--- config.mk ---
export PLATFORM = asap7
export DESIGN_NAME = pma_rx_aligner
export DESIGN_NICKNAME = d
export VERILOG_FILES = /design/src/rtl/pma_rx_aligner.sv
export SDC_FILE = /design/constraint.sdc
export NUM_CORES = 1
export LEC_CHECK = 0
export ABC_CLOCK_PERIOD_IN_PS = 170
export BUFFER_PORTS_ARGS = -buffer_cell BUFx2_ASAP7_75t_R
export CAP_MARGIN = 20
export CORE_AREA = 3 3 10.7 10.9
export CORNER = BC
export DETAILED_ROUTE_END_ITERATION = 6
export DIE_AREA = 0 0 13.7 13.9
export PLACE_DENSITY = 0.86
export SLEW_MARGIN = 20
export SYNTH_ARGS = -nofsm -noshare
export SYNTH_HDL_FRONTEND = slang
export SYNTH_SLANG_ARGS = --single-unit
--- constraint.sdc ---
# times in ps, capacitances in fF
create_clock -name CLK_5G -period 170 [get_ports CLK_5G]
set_input_delay 8.5 -clock CLK_5G [delete_from_list [all_inputs] [get_ports CLK_5G]]
set_output_delay 8.5 -clock CLK_5G [all_outputs]
set_load 2 [all_outputs]
--- src/rtl/pma_rx_aligner.sv ---
`timescale 1ns/1ps
`default_nettype none
// ============================================================================
//  Module   : pma_rx_aligner
//  Purpose  : Serial-to-parallel receive aligner. Shifts in one bit per
//             bit-rate clock edge, searches for the K28.5 comma (either
//             running disparity), establishes a word boundary and declares
//             lock after LOCK_CNT consecutive aligned commas. Loss of lock
//             follows UNLOCK_CNT commas seen off the established boundary.
//  Revision : 1.0 - initial release
// ----------------------------------------------------------------------------
//  Ports
//    CLK_5G      in   1           bit-rate clock, one serial bit per edge
//    Rst_n       in   1           asynchronous active-low reset
//    RX_POS      in   1           serial data, first received bit = bit a
//    RxPolarity  in   1           1 = invert RX_POS before processing
//    Data_out    out  DATA_WIDTH  aligned word, earliest bit at bit 0
//    Data_valid  out  1           one-cycle pulse per new Data_out
//    Comma_det   out  1           newest 10-bit symbol of Data_out is a comma
//    Locked      out  1           aligner is in the LOCKED state
//    Realign     out  1           one-cycle pulse when the boundary moves
// ============================================================================
module pma_rx_aligner #(
  parameter int         DATA_WIDTH = 10,
  parameter int         LOCK_CNT   = 3,
  parameter int         UNLOCK_CNT = 4,
  parameter logic [9:0] COMMA      = 10'h17C
) (
  input  logic                  CLK_5G,
  input  logic                  Rst_n,
  input  logic                  RX_POS,
  input  logic                  RxPolarity,
  output logic [DATA_WIDTH-1:0] Data_out,
  output logic                  Data_valid,
  output logic                  Comma_det,
  output logic                  Locked,
  output logic                  Realign
);

  localparam int                PH_W       = $clog2(DATA_WIDTH);
  localparam logic [PH_W-1:0]   c_PH_LAST  = PH_W'(DATA_WIDTH - 1);
  localparam logic [PH_W-1:0]   c_PH_ONE   = PH_W'(1);
  localparam logic [3:0]        c_LOCK     = 4'(LOCK_CNT);
  localparam logic [3:0]        c_UNLOCK   = 4'(UNLOCK_CNT);
  localparam logic [3:0]        c_CNT_ONE  = 4'd1;

  typedef enum logic [1:0] {
    ST_SEARCH    = 2'd0,
    ST_CANDIDATE = 2'd1,
    ST_LOCKED    = 2'd2
  } state_t;

  state_t                  r_state;
  logic [DATA_WIDTH-1:0]   r_sreg;
  logic [PH_W-1:0]         r_ph;
  logic [3:0]              r_cnt;
  logic [3:0]              r_miss;
  logic [DATA_WIDTH-1:0]   r_data;
  logic                    r_valid;
  logic                    r_comma;
  logic                    r_locked;
  logic                    r_realign;

  logic                    w_bit;
  logic [9:0]              w_sym;
  logic                    w_comma_hit;
  logic                    w_boundary;

  // Polarity correction happens before anything else sees the bit.
  assign w_bit       = RX_POS ^ RxPolarity;
  // The newest 10 bits sit at the top of the shift register.
  assign w_sym       = r_sreg[DATA_WIDTH-1 -: 10];
  assign w_comma_hit = (w_sym == COMMA) || (w_sym == ~COMMA);
  assign w_boundary  = (r_ph == c_PH_LAST);

  always_ff @(posedge CLK_5G or negedge Rst_n) begin
    if (!Rst_n) begin
      r_state   <= ST_SEARCH;
      r_sreg    <= '0;
      r_ph      <= '0;
      r_cnt     <= '0;
      r_miss    <= '0;
      r_data    <= '0;
      r_valid   <= 1'b0;
      r_comma   <= 1'b0;
      r_locked  <= 1'b0;
      r_realign <= 1'b0;
    end else begin
      // Free-running datapath; FSM branches below override as needed.
      r_sreg    <= {w_bit, r_sreg[DATA_WIDTH-1:1]};
      r_ph      <= w_boundary ? '0 : (r_ph + c_PH_ONE);
      r_valid   <= 1'b0;
      r_comma   <= 1'b0;
      r_realign <= 1'b0;

      case (r_state)
        ST_SEARCH: begin
          if (w_comma_hit) begin
            // Comma seen: this edge becomes the new word boundary, so the
            // phase restarts and the comma word itself is emitted.
            r_ph      <= '0;
            r_data    <= r_sreg;
            r_valid   <= 1'b1;
            r_comma   <= 1'b1;
            r_realign <= 1'b1;
            r_cnt     <= c_CNT_ONE;
            r_miss    <= '0;
            if (c_CNT_ONE >= c_LOCK) begin
              r_state  <= ST_LOCKED;
              r_locked <= 1'b1;
            end else begin
              r_state  <= ST_CANDIDATE;
            end
          end
        end

        ST_CANDIDATE: begin
          if (w_boundary) begin
            // A comma that lands on the boundary counts as aligned.
            r_data  <= r_sreg;
            r_valid <= 1'b1;
            r_comma <= w_comma_hit;
            if (w_comma_hit) begin
              r_cnt <= r_cnt + c_CNT_ONE;
              if ((r_cnt + c_CNT_ONE) >= c_LOCK) begin
                r_state  <= ST_LOCKED;
                r_locked <= 1'b1;
                r_miss   <= '0;
              end
            end
          end else if (w_comma_hit) begin
            // Comma off the candidate boundary: restart the candidate there.
            r_ph      <= '0;
            r_data    <= r_sreg;
            r_valid   <= 1'b1;
            r_comma   <= 1'b1;
            r_realign <= 1'b1;
            r_cnt     <= c_CNT_ONE;
          end
        end

        ST_LOCKED: begin
          if (w_boundary) begin
            r_data  <= r_sreg;
            r_valid <= 1'b1;
            r_comma <= w_comma_hit;
            if (w_comma_hit) begin
              r_miss <= '0;
            end
          end else if (w_comma_hit) begin
            if ((r_miss + c_CNT_ONE) >= c_UNLOCK) begin
              // Drop lock but keep the current phase; the next comma seen
              // in SEARCH decides where the boundary goes.
              r_state  <= ST_SEARCH;
              r_locked <= 1'b0;
              r_miss   <= '0;
              r_cnt    <= '0;
            end else begin
              r_miss <= r_miss + c_CNT_ONE;
            end
          end
        end

        default: begin
          r_state  <= ST_SEARCH;
          r_locked <= 1'b0;
          r_cnt    <= '0;
          r_miss   <= '0;
        end
      endcase
    end
  end

  assign Data_out   = r_data;
  assign Data_valid = r_valid;
  assign Comma_det  = r_comma;
  assign Locked     = r_locked;
  assign Realign    = r_realign;

endmodule
`default_nettype wire

; Word-level counts from Yosys, hierarchy flattened
; Index checks and enable logic that the tools add are counted.
[totals]
wordCells = 87
regBits = 38
[op_classes]
n_lt_le_gt_ge = 2
reduce_logical = 8
n_eq_ne = 15
addsub = 3
n_mux = 47
bitwise_logic = 2
[op_table]
columns = operator, count
row1 = $mux 4, 16
row2 = $mux 10, 3
row3 = $pmux 10 s3, 1
row4 = $pmux 4 s3, 2
row5 = $ne 2x2->1 const B, 8
row6 = $mux 2, 7
row7 = $reduce_and 7->1, 2
row8 = $add 4x1->4 const B, 3
row9 = $mux 1, 12
row10 = $eq 10x10->1 const B, 1
row11 = $eq 10x9->1 const B, 1
row12 = $pmux 1 s3, 3
row13 = $pmux 4 s2, 1
row14 = $reduce_and 4->1, 2
row15 = $ne 3x3->1 const B, 2
row16 = $pmux 2 s3, 1
row17 = $eq 4x4->1 const B, 1
row18 = $ge 4x2->1 const B, 1
row19 = $ge 4x3->1 const B, 1
row20 = $reduce_bool 3->1, 1
row21 = $eq 2x1->1 const B, 1
row22 = $eq 2x2->1 const B, 1
row23 = $logic_not 2->1, 1
row24 = $pmux 1 s2, 1
row25 = 4 further kinds, 4

; Longest topological paths before layout
; Gate-level depths: netlist of the first run.
[logic_depth]
ltp_word = 6
depth_mapped = 7
depth_no_buf = 5

; Least setup slack after synthesis of the first run
; Ideal clock, no wire load.
[synth_timing]
kind = register to register
from = register r_ph[0]
to = register r_cnt[1]
n_path_buf = 1
stages_incl_launch_ff = 7
arrival_ps = 171.3
period_less_slack_ps = 186.2
slack_ps = -16.2
required_time_ps = 155.2
setup_ps = 14.8
path_cell_list = DFFASRHQNx1 INVx2 AND4x2 BUFx3 AND2x2 AND4x1 AO221x2
[synth_via]
elab_chain_cells = 3
elab_cells_between_ends = 6
classes_between = eq/ne: 3 / mux: 2 / reduce/logical: 1
[synth_rtl]
columns = element, line
row1 = start: declaration, 55  ; logic [PH_W-1:0] r_ph;
row2 = start signal: assignment, 91  ; r_ph <= w_boundary ? '0 : (r_ph + c_PH_ONE);
row3 = $eq 4x4->1 *, 74  ; assign w_boundary = (r_ph == c_PH_LAST);
row4 = $ne 3x3->1 (no source line) (tied with other cells), --
row5 = $reduce_and 4->1 (no source line) or $pmux 4 s3 (tied branches), --
row6 = end signal: assignment, 106  ; r_cnt <= c_CNT_ONE;
row7 = end signal: assignment, 124  ; r_cnt <= r_cnt + c_CNT_ONE;
row8 = end signal: assignment, 138  ; r_cnt <= c_CNT_ONE;
row9 = end: declaration, 56  ; logic [3:0] r_cnt;
; Every way passes the cells marked *; elsewhere a longest branch is shown, timed or not.
; A chain may end at the register's enable or synchronous reset.

; Final worst setup path of the first run
[layout_timing]
from = register r_sreg[2]
to = register r_data[3], in the netlist Data_out[3]
[layout_via]
elab_chain_cells = 5
elab_cells_between_ends = 6
classes_between = eq/ne: 2 / mux: 3 / reduce/logical: 1
[layout_rtl]
columns = element, line
row1 = start: declaration, 54  ; logic [DATA_WIDTH-1:0] r_sreg;
row2 = start signal: assignment, 90  ; r_sreg <= {w_bit, r_sreg[DATA_WIDTH-1:1]};
row3 = $eq 10x9->1 or $eq 10x10->1 (tied branches), 73  ; assign w_comma_hit = (w_sym == COMMA) || (w_sym == ~COMMA);
row4 = $logic_or 1x1->1 *, 73
row5 = $mux 10 *, --
row6 = $mux 10, --
row7 = $pmux 10 s3 *, --
row8 = end signal: assignment, 102  ; r_data <= r_sreg;
row9 = end signal: assignment, 120  ; r_data <= r_sreg;
row10 = end signal: assignment, 134  ; r_data <= r_sreg;
row11 = end: declaration, 58  ; logic [DATA_WIDTH-1:0] r_data;
; Marks and branches as above.

==> impl_metrics.csv, run 1 <==
group,metric,value,unit
worst_setup_path,max_stage_delay,57,ps
logic_synthesis,synth.avg_cell_area,0.152,um^2
run_status,status,"complete, but fails checks",
layout,fin_util,71.0,%
timing,final_hold_viol_count,0,
worst_setup_path,reg2reg_from,"r_sreg[2]",
layout,layout.cells.non_filler,374,
timing,clock_skew,4.69,ps
run,max-cap-violations,0,
layout,n_antenna_cell,0,
layout,fillers,264,
floorplanning,num_io_pins,18,
floorplanning,num_rows,28,
routing,wl_m3,369,um
timing,slew_headroom,66.0,%
logic_synthesis,synth_area_leaders,"DFFASRHQNx1 47%, AND2x2 5.1%, AO21x1 4.3%, INVx1 3.7%, NOR2x1 2.8%",
global_route,grt_usage,4.39,%
cts,htreeDepth,2,
timing,fin_tns_setup,-335,ps
logic_synthesis,syn_area,30.8,um^2
placed_design,dp_cells,351,
routing,drt_iter0_markers,50,
routing,route.m4.wl,82,um
pwr,peakVddDrop,6.97,mV
global_route,grt_max_degree,34,
floorplanning,coreArea,58.0,um^2
logic_synthesis,ys_ff_latch,38,
worst_setup_path,critPathKind,"flop to flop",
timing,setup_ws,-21.8,ps
placed_design,dp_hpwl,478,um
worst_setup_path,path_cells,"INVx3 > AND5x2 > AO221x2 > AND2x4 > OA222x2",
pwr,total_power,1.19,mW
timing,rsz0062_at_grt,"true",
timing,fmax,5.21,GHz
pwr,p_leak,23.4,nW
floorplanning,start_util,53.1,%
cts,clockBufferDepth,2,
routing,vias,2382,
timing,finalSetupViolations,25,
worst_setup_path,crit_start,"r_sreg[2]",
layout,fin_nets,321,
routing,wire_per_inst,1.83,um
layout,seqCellArea,14.4,um^2
cts,worstSkewPairLatency,41,ps
cts,cts_tree,"built",
cts,clk_pin_slew_worst_paths,30,ps
routing,vias_per_cell,6.37,
routing,wl,686,um
timing,drv_slew,0,
worst_setup_path,crit_path_end_kind,"flop",
routing,m2_length,219,um
routing,dr.pass1.iters,4,
timing,fin_crit_sh,113,%
floorplanning,die_h,13.9,um
worst_setup_path,critical_path_buf_inv_count,1,
floorplanning,dieArea,190,um^2
placed_design,gp_congestion,0.539,
layout,multiInputGateArea,14.2,um^2
pwr,power_density,28800,nW/um^2
worst_setup_path,critPathMaxFanout,7,
cts,root_buffer,"BUFx2",
worst_setup_path,crit_path_top_delay_cell,"DFFASRHQNx1",
run_status,failed_checks,"negative setup slack",
layout,drive_gt1_share,48.4,%
cts,cts_inserted_buffers,5,
global_route,grt_pass1_wl,1110,um
routing,drc,0,
logic_synthesis,synth_top_area_cell,"DFFASRHQNx1",
placed_design,io_buffers,17,
logic_synthesis,synth_cells,202,
worst_setup_path,worst_ep_required_time,196,ps
logic_synthesis,synth_warnings,1,
timing,worstMarginPinSlew,109,ps
cts,clock_sinks,38,
placed_design,dp_slack,-14.5,ps
layout,areaGrowthSynthToFinish,33.7,%
worst_setup_path,crit_arrival,218,ps
floorplanning,die-width,13.7,um
logic_synthesis,synth_top_area_share,46.8,%
routing,postRouteAntennaNets,0,
worst_setup_path,cp_top_family,"flip-flops",
worst_setup_path,crit_path_start_kind,"flop",
logic_synthesis,ys_seq_area_share,46.8,%
logic_synthesis,synthDistinctLibCells,42,
global_route,grt_overflow_total,0,
global_route,grt_pass1_vias,2228,
worst_hold_path,worstHoldPathType,"input port to async pin",
timing,fin_crit,192,ps
-- kinds of logic (layout without fill, tap and decap cells) --
family / count (synthesis) / after routing / synth area share (%)
other cells: 1 / 38 / 0.142
flops: 38 / 38 / 46.8
xor+xnor: 2 / 2 / 1.04
compound gates: 58 / 59 / 23.9
buf+inv: 44 / 121 / 8.76
simple gates: 59 / 60 / 19.3
-- placed cells by master (no fill, tap or decap), types with 3 or more instances in the layout --
cell          n
TIEHIx1      38
DFFASRHQNx1  38
AND3x1        4
AO221x2       3
OAI21x1       5
AND5x2        3
BUFx6f        3
OA211x2       4
AND2x2       16
BUFx2        29
AO21x2        3
OA21x2        5
AND2x4        4
NOR2x1       10
AND4x2        3
OA222x2       4
NAND2x1       8
INVx1        25
INVx2         9
AO21x1       13
OAI22x1       4
OR4x1         4
BUFx3        49
-- layer usage --
| layer | up-vias | GRT usage, % | share of wire, % |
|---|---|---|---|
| M1 | 897 | - | - |
| M2 | 1300 | 9.00 | 32 |
| M3 | 167 | 9.55 | 54 |
| M4 | 18 | 1.56 | 12 |
| M5 | 0 | 0.963 | 2.0 |
| M6 | 0 | 0 | 0 |
| M7 | - | 0 | 0 |
-- sequential cells by signal, indices dropped and copies added, names as in the netlist --
| register | flops |
|---|---|
| r_miss | 4 |
| r_cnt | 4 |
| Data_valid | 1 |
| Data_out | 10 |
| r_ph | 4 |
| r_sreg | 10 |
| Realign | 1 |
| Comma_det | 1 |
| Locked | 1 |
| r_state | 2 |
-- cells in the mapped netlist --
cell type and number:
AOI22x1 2, AND2x2 18, OR2x2 2, AO211x2 2, OR4x1 4, AO21x2 1
AO22x2 2, DFFASRHQNx1 38, AO32x1 2, BUFx4f 1, OA22x2 1, AND4x1 1
AO222x2 1, OA21x2 5, AND2x4 2, AO221x2 3, NOR2x1 10, TIEHIx1 1
INVx3 2, NAND3x1 1, OA221x2 1, AO221x1 2, BUFx6f 4, BUFx2 1
AO22x1 1, AO21x1 15, OR3x1 2, OAI22x1 4, OAI21x1 5, NAND2x1 9
AND5x1 1, AND4x2 3, OA222x2 4, BUFx3 2, AOI21x1 2, AO32x2 1
XOR2x2 2, AND3x1 4, INVx1 26, INVx2 8, AND5x2 2, OA211x2 4
-- power breakdown --
group	switching (mW)	internal (mW)	total [mW]	leakage, nW
clock network	0.116	0.110	0.226	0.663
logic	0.236	0.289	0.525	18.4
registers	0.0551	0.380	0.435	4.35
total	0.407	0.779	1.19	23.4
-- cell type report --
class                           instances  share of cell area [%]
Sequential cell                        38                    35.0
Multi-Input combinational cell        121                    34.6
Timing Repair Buffer                   77                    16.0
Inverter                               36                    4.29
Tie cell                               38                    4.04
Tap cell                               56                    3.97
Clock buffer                            7                    1.88
Clock inverter                          1                   0.213
-- what timing repair did --
item,CTS,global route
pin swaps,11,9
endpoints found under the hold margin,39,0
gates cloned,3,0
setup buffers,3,2
hold buffers,7,0
setup endpoints to repair,27,27
resized for setup,3,0
-- metrics by stage --
stage | hold slack, ps | cell area [um^2]
final | 4.08 | 41.2
after global routing | 4.17 | 41.2
after CTS | 4.85 | 41.0
after detailed placement | 27.4 | 39.0
after global placement | 26.9 | 39.0
after floorplan | -8.40 | 32.8
-- worst reg2reg max path, stage by stage, from the launching register on --
cell	delay [ps]
DFFASRHQNx1	57
INVx3	10
AND5x2	35
AO221x2	29
AND2x4	18
OA222x2	28
-- final timing paths --
| check | end | slack [ps] | cells after the start |
|---|---|---|---|
| worst max-delay path | Data_out[3] | -22 | 5 |
| worst min-delay path | Data_out[0] | 4 | 3 |
| worst max register to register | Data_out[3] | -22 | 5 |
| worst min register to register | Data_out[8] | 40 | 1 |
| max in group asynchronous | r_sreg[9] | 111 | 4 |
| min in group CLK_5G | r_sreg[9] | 6 | 4 |
Power figures use the tool's default switching activity.
==> run 2: changes to the inputs <==
==> config.mk (replaced) <==
export PLATFORM = asap7
export DESIGN_NAME = pma_rx_aligner
export DESIGN_NICKNAME = d
export VERILOG_FILES = /design/src/rtl/pma_rx_aligner.sv
export SDC_FILE = /design/constraint.sdc
export NUM_CORES = 1
export LEC_CHECK = 0
export ABC_CLOCK_PERIOD_IN_PS = 180
export BUFFER_PORTS_ARGS = -buffer_cell BUFx2_ASAP7_75t_R
export CAP_MARGIN = 20
export CORE_AREA = 3 3 10.3 10.5
export CORNER = BC
export DETAILED_ROUTE_END_ITERATION = 6
export DIE_AREA = 0 0 13.3 13.5
export PLACE_DENSITY = 0.9
export SLEW_MARGIN = 20
export SYNTH_ARGS = -nofsm -noshare
export SYNTH_HDL_FRONTEND = slang
export SYNTH_SLANG_ARGS = --single-unit
==> constraint.sdc (replaced) <==
# times in ps, capacitances in fF
create_clock -name CLK_5G -period 180 [get_ports CLK_5G]
set_input_delay 9 -clock CLK_5G [delete_from_list [all_inputs] [get_ports CLK_5G]]
set_output_delay 9 -clock CLK_5G [all_outputs]
set_load 2 [all_outputs]
==> impl_metrics.csv, run 2 (synthesized netlist as in run 1, its figures left out) <==
group,metric,value,unit
layout,n_antenna_cell,0,
worst_setup_path,crit_path_end_kind,"flop",
cts,clockBufferDepth,2,
timing,fmax,5.32,GHz
placed_design,gp_congestion,0.525,
floorplanning,start_util,60.6,%
pwr,p_leak,22.9,nW
timing,drv_slew,0,
worst_setup_path,reg2reg_slack,-8,ps
worst_setup_path,crit_path_start_kind,"flop",
cts,clock_sinks,38,
timing,finalSetupViolations,14,
floorplanning,num_rows,26,
timing,final_hold_viol_count,3,
worst_setup_path,reg2reg_from,"r_sreg[9]",
timing,fin_tns_setup,-54.6,ps
pwr,power_density,26500,nW/um^2
layout,fin_nets,317,
placed_design,dp_hpwl,461,um
pwr,switchingPower,379,uW
timing,rsz0062_at_grt,"true",
pwr,peakVddDrop,7.31,mV
routing,drc,0,
global_route,busiest_layer,"M3",
pwr,swShare,35.3,%
routing,wire_per_inst,1.85,um
floorplanning,coreArea,50.8,um^2
worst_setup_path,critPathMaxFanout,6,
global_route,grt_util_m3,10.1,%
worst_hold_path,worstHoldPathType,"input port to async pin",
floorplanning,num_io_pins,18,
routing,wl,677,um
global_route,grt_overflow_total,0,
timing,fin_crit,188,ps
routing,vias,2351,
global_route,grt_pass1_vias,2138,
worst_setup_path,worst_ep_required_time,216,ps
floorplanning,dieArea,180,um^2
global_route,m2_usage,9.60,%
layout,seqCellArea,14.4,um^2
pwr,clkPwrFrac,16.7,%
placed_design,io_buffers,17,
cts,cts_inserted_buffers,5,
layout,multiInputGateArea,13.9,um^2
run_status,status,"complete, but fails checks",
timing,clock_skew,4.48,ps
run,max-cap-violations,0,
run_status,failed_checks,"negative hold slack, negative setup slack",
pwr,p_int,694,uW
cts,cts_tree,"built",
timing,worstMarginPinSlew,122,ps
timing,fin_crit_sh,104,%
cts,worstSkewPairLatency,41,ps
layout,areaGrowthSynthToFinish,31.4,%
worst_setup_path,reg2regPathDepth,6,
worst_setup_path,critPathKind,"flop to flop",
cts,root_buffer,"BUFx2",
worst_setup_path,rr_endpoint,"r_cnt[3]",
layout,drive_gt1_share,47.8,%
global_route,use_m4,1.49,%
floorplanning,die_h,13.5,um
timing,slew_headroom,62.0,%
routing,dr.pass1.iters,4,
layout,fillers,210,
cts,htreeDepth,2,
pwr,p_seq_share,37.9,%
timing,worst_hold_slack,-2.74,ps
routing,vias_per_cell,6.42,
cts,clk_pin_slew_worst_paths,26,ps
pwr,p_comb_share,45.4,%
routing,drt_iter0_markers,76,
routing,postRouteAntennaNets,0,
global_route,grt_pass1_wl,1080,um
floorplanning,die-width,13.3,um
worst_setup_path,crit_arrival,224,ps
global_route,grt_max_degree,39,
timing,setup_ws,-7.90,ps
global_route,grt_usage,4.63,%
layout,mostFrequentLayoutCell,"BUFx3",
layout,final_cell_mix,"48 x BUFx3, 38 x DFFASRHQNx1, 38 x TIEHIx1",
[run 2: stage by stage]
stage	std cells	setup WS, ps	instance area, um^2	util, %	total power, mW
detailed placement	340	-1.38	38.1	75.0	0.872
floorplan	239	-1.15	32.7	-	0.714
global route	366	-8.84	40.4	79.6	1.11
CTS	358	-4.45	39.7	78.1	1.05
global placement	340	-0.157	38.1	75.0	0.865
finish	366	-7.90	40.4	79.6	1.07
[run 2: worst max-delay path, cell delays in order, from the launching register on]
cell and delay, ps:
DFFASRHQNx1 55, INVx2 11, AND5x2 34, AOI22x1 17, BUFx6f 18, AO21x1 19
AO32x2 27
[run 2: power groups by stage]
stage | sequential, mW | clock [mW] | combinational (mW)
after floorplan | 0.416 | 0 | 0.298
after global placement | 0.412 | 0 | 0.453
after detailed placement | 0.414 | 0 | 0.457
after CTS | 0.405 | 0.178 | 0.469
after global routing | 0.411 | 0.188 | 0.509
final | 0.407 | 0.179 | 0.487
[run 2: final cells by class]
cell class	instances	share of cell area, %
tie cells	38	4.11
multi-input cells	119	34.4
clock inverters	2	0.360
clock buffers	6	1.33
inverters	36	4.33
repair buffers	75	16.1
flip-flops and latches	38	35.6
well taps	52	3.75
[run 2: metal layers]
metal,wire (um),vias up
M1,-,883
M2,222,1255
M3,362,194
M4,79,19
M5,12,0
M6,0,0
M7,0,-
[run 2: worst max-delay path by stage]
stage	from	cells past startpoint	end
after global placement	r_sreg[2]	5	Data_out[2]
after floorplan	r_ph[1]	6	r_miss[0]
after detailed placement	r_sreg[4]	6	r_cnt[3]
final	r_sreg[9]	6	r_cnt[3]
after CTS	r_sreg[7]	5	Data_out[3]
after global routing	r_sreg[8]	5	Data_out[2]
[run 2: what timing repair did]
item | 4_1_cts | 5_1_grt
hold endpoints to repair | 39 | 0
pin swaps | 7 | 9
setup buffers | 5 | 8
hold buffers | 5 | 0
gates cloned | 1 | 0
setup endpoints to repair | 15 | 24
gates resized for setup | 2 | 4
==> run 3: changes to the inputs <==
--- a/config.mk
+++ b/config.mk
@@ -5,13 +5,14 @@
 export SDC_FILE = /design/constraint.sdc
 export NUM_CORES = 1
 export LEC_CHECK = 0
+export ABC_AREA = 1
 export ABC_CLOCK_PERIOD_IN_PS = 180
 export BUFFER_PORTS_ARGS = -buffer_cell BUFx2_ASAP7_75t_R
 export CAP_MARGIN = 20
-export CORE_AREA = 3 3 10.3 10.5
+export CORE_AREA = 3 3 10.6 10.8
 export CORNER = BC
 export DETAILED_ROUTE_END_ITERATION = 6
-export DIE_AREA = 0 0 13.3 13.5
+export DIE_AREA = 0 0 13.6 13.8
 export PLACE_DENSITY = 0.9
 export SLEW_MARGIN = 20
 export SYNTH_ARGS = -nofsm -noshare
==> impl_metrics.csv, run 3 <==
group,metric,value,unit
worst_setup_path,worst_ep_required_time,207,ps
timing,final_hold_viol_count,0,
timing,worstMarginPinSlew,125,ps
floorplanning,die-width,13.6,um
global_route,grt_pass1_wl,1090,um
layout,final_cell_mix,"58 x BUFx3, 38 x DFFASRHQNx1, 38 x TIEHIx1",
cts,htreeDepth,2,
cts,clk_pin_slew_worst_paths,27,ps
worst_setup_path,rr_endpoint,"r_cnt[2]",
routing,dr.pass1.iters,2,
cts,cts_tree,"built",
run,max-cap-violations,0,
logic_synthesis,synth_top_area_cell,"DFFASRHQNx1",
timing,rsz0062_at_grt,"true",
global_route,grt_overflow_total,0,
timing,clock_skew,3.37,ps
worst_setup_path,reg2reg_from,"r_state[1]",
logic_synthesis,synth_warnings,1,
layout,drive_gt1_share,40.8,%
layout,fin_util,80.8,%
timing,fin_crit,193,ps
floorplanning,num_io_pins,18,
routing,drc,0,
worst_setup_path,crit_arrival,219,ps
logic_synthesis,syn_area,33.7,um^2
timing,drv_slew,0,
layout,fillers,243,
global_route,grt_usage,4.39,%
logic_synthesis,synth.most_common_cell,"DFFASRHQNx1",
cts,clockBufferDepth,2,
run_status,failed_checks,"negative setup slack",
timing,slew_headroom,60.8,%
routing,vias_per_cell,5.68,
global_route,grt_max_degree,39,
layout,n_antenna_cell,0,
placed_design,gp_congestion,0.541,
pwr,p_leak,27.4,nW
routing,m2_length,217,um
worst_setup_path,crit_end,"r_cnt[2]",
worst_setup_path,crit_path_start_kind,"flop",
routing,drt_iter0_markers,35,
logic_synthesis,ys_seq_area_share,42.8,%
global_route,m2_usage,8.14,%
worst_setup_path,critPathMaxFanout,6,
routing,vias,2437,
routing,wl,685,um
pwr,peakVddDrop,5.92,mV
global_route,grt_pass1_vias,2389,
floorplanning,dieArea,188,um^2
placed_design,io_buffers,17,
timing,finalSetupViolations,24,
timing,fmax,5.19,GHz
timing,setup_ws,-12.7,ps
worst_setup_path,critPathKind,"flop to flop",
worst_hold_path,hp-start,"RxPolarity",
layout,final_area,46.2,um^2
global_route,grt_util_m3,10.3,%
logic_synthesis,synth.avg_cell_area,0.140,um^2
cts,cts_inserted_buffers,5,
logic_synthesis,synth_area_leaders,"DFFASRHQNx1 43%, NAND2x1 8.8%, NOR2x1 7.3%, OAI21x1 7.3%, INVx1 4.8%",
pwr,power_density,29800,nW/um^2
cts,worstSkewPairLatency,40,ps
layout,fin_nets,376,
logic_synthesis,synth_cells,241,
logic_synthesis,ys_ff_latch,38,
global_route,busiest_layer,"M3",
logic_synthesis,async_flop_share,100,%
routing,route.m4.wl,59,um
worst_hold_path,worstHoldPathType,"input port to flop",
logic_synthesis,synth_common_cells,"38 x DFFASRHQNx1, 37 x INVx1, 34 x NAND2x1",
floorplanning,coreArea,57.2,um^2
routing,wire_per_inst,1.60,um
logic_synthesis,synthDistinctLibCells,31,
floorplanning,die_h,13.8,um
worst_setup_path,crit_path_end_kind,"flop",
worst_setup_path,crit_start,"r_state[1]",
timing,fin_crit_sh,107,%
layout,areaGrowthSynthToFinish,37.2,%
logic_synthesis,synth_top_area_share,42.8,%
floorplanning,num_rows,28,
placed_design,dp_hpwl,484,um
run_status,status,"complete, but fails checks",
routing,postRouteAntennaNets,0,
global_route,use_m4,1.84,%
layout,mostFrequentLayoutCell,"BUFx3",
cts,clock_sinks,38,
cts,root_buffer,"BUFx2",
logic_synthesis,synth_ff_type,"DFFASRHQNx1",
routing,wl_m3,399,um
timing,worst_hold_slack,7.69,ps
worst_setup_path,reg2regPathDepth,9,
floorplanning,start_util,58.9,%
worst_setup_path,reg2reg_slack,-13,ps
placed_design,placed_cell_area,42.5,um^2
## run 3: cell count changes after synthesis, sizes merged, moves of 5 or more
cell	before	now
INV	36	47
AO21	16	8
NAND2	9	45
NAND3	1	6
NOR2	10	29
AOI21	2	13
OAI21	5	21
AND2	20	8
AO221	5	0
## run 3: logic make-up after synthesis
family,count (synthesis),synth area share (%)
xor gates and xnor gates,6,2.86
other,1,0.130
AOI/OAI and AO/OA,46,15.2
and+or+nand+nor,99,30.2
buffers and inverters,51,8.75
DFF,38,42.8
## run 3: cell type report
type / count / area (um^2) / area share [%]
multi-input combinational: 151 / 17.0 / 36.8
sequential: 38 / 14.4 / 31.2
timing repair buffer: 91 / 8.18 / 17.7
inverter: 47 / 2.41 / 5.21
tie: 38 / 1.66 / 3.60
tap: 56 / 1.63 / 3.53
clock buffer: 7 / 0.831 / 1.80
clock inverter: 1 / 0.0729 / 0.158
## run 3: worst max-delay path, stage by stage, from the launching register on
cell and delay [ps]:
DFFASRHQNx1 59, INVx2 15, NOR2x2 18, NAND2x2 16, NAND2x2 10, INVx3 9, AOI21x1 18, INVx3 14
NAND2x1 9, NAND2x1 8
## run 3: repair_timing
action	CTS	global route
setup endpoints to repair	26	27
setup buffers	10	5
hold buffers	5	1
gates resized for setup	8	8
hold endpoints to repair	39	1
pin swaps	11	17
## run 3: stage by stage
step / std cells / setup slack [ps] / power, mW / setup TNS, ps
global route: 429 / -18.1 / 1.43 / -309
CTS: 423 / -8.83 / 1.35 / -128
global placement: 400 / -4.66 / 1.08 / -44.3
detailed placement: 400 / -9.02 / 1.10 / -109
finish: 429 / -12.7 / 1.38 / -155
floorplan: 278 / -15.0 / 0.901 / -175
## run 3: worst min-delay path by stage
stage,endpoint,slack (ps),cells after the start
4_1_cts,r_miss[0],0.3,2
5_1_grt,r_sreg[9],6,4
3_3_place_gp,r_sreg[9],27,2
3_5_place_dp,r_sreg[9],28,2
2_1_floorplan,Comma_det,-8,0
6_report,r_sreg[9],8,4
## run 3: routing by layer
metal	vias up	share of wire, %
M7	-	0
M6	0	0
M5	0	1.3
M4	15	8.6
M3	94	58
M2	1369	32
M1	959	-
## run 3: power breakdown
part	internal (mW)	leakage, nW	switching, mW
combinational	0.336	22.3	0.386
clock	0.116	0.723	0.111
sequential	0.370	4.30	0.0568
total	0.822	27.4	0.554
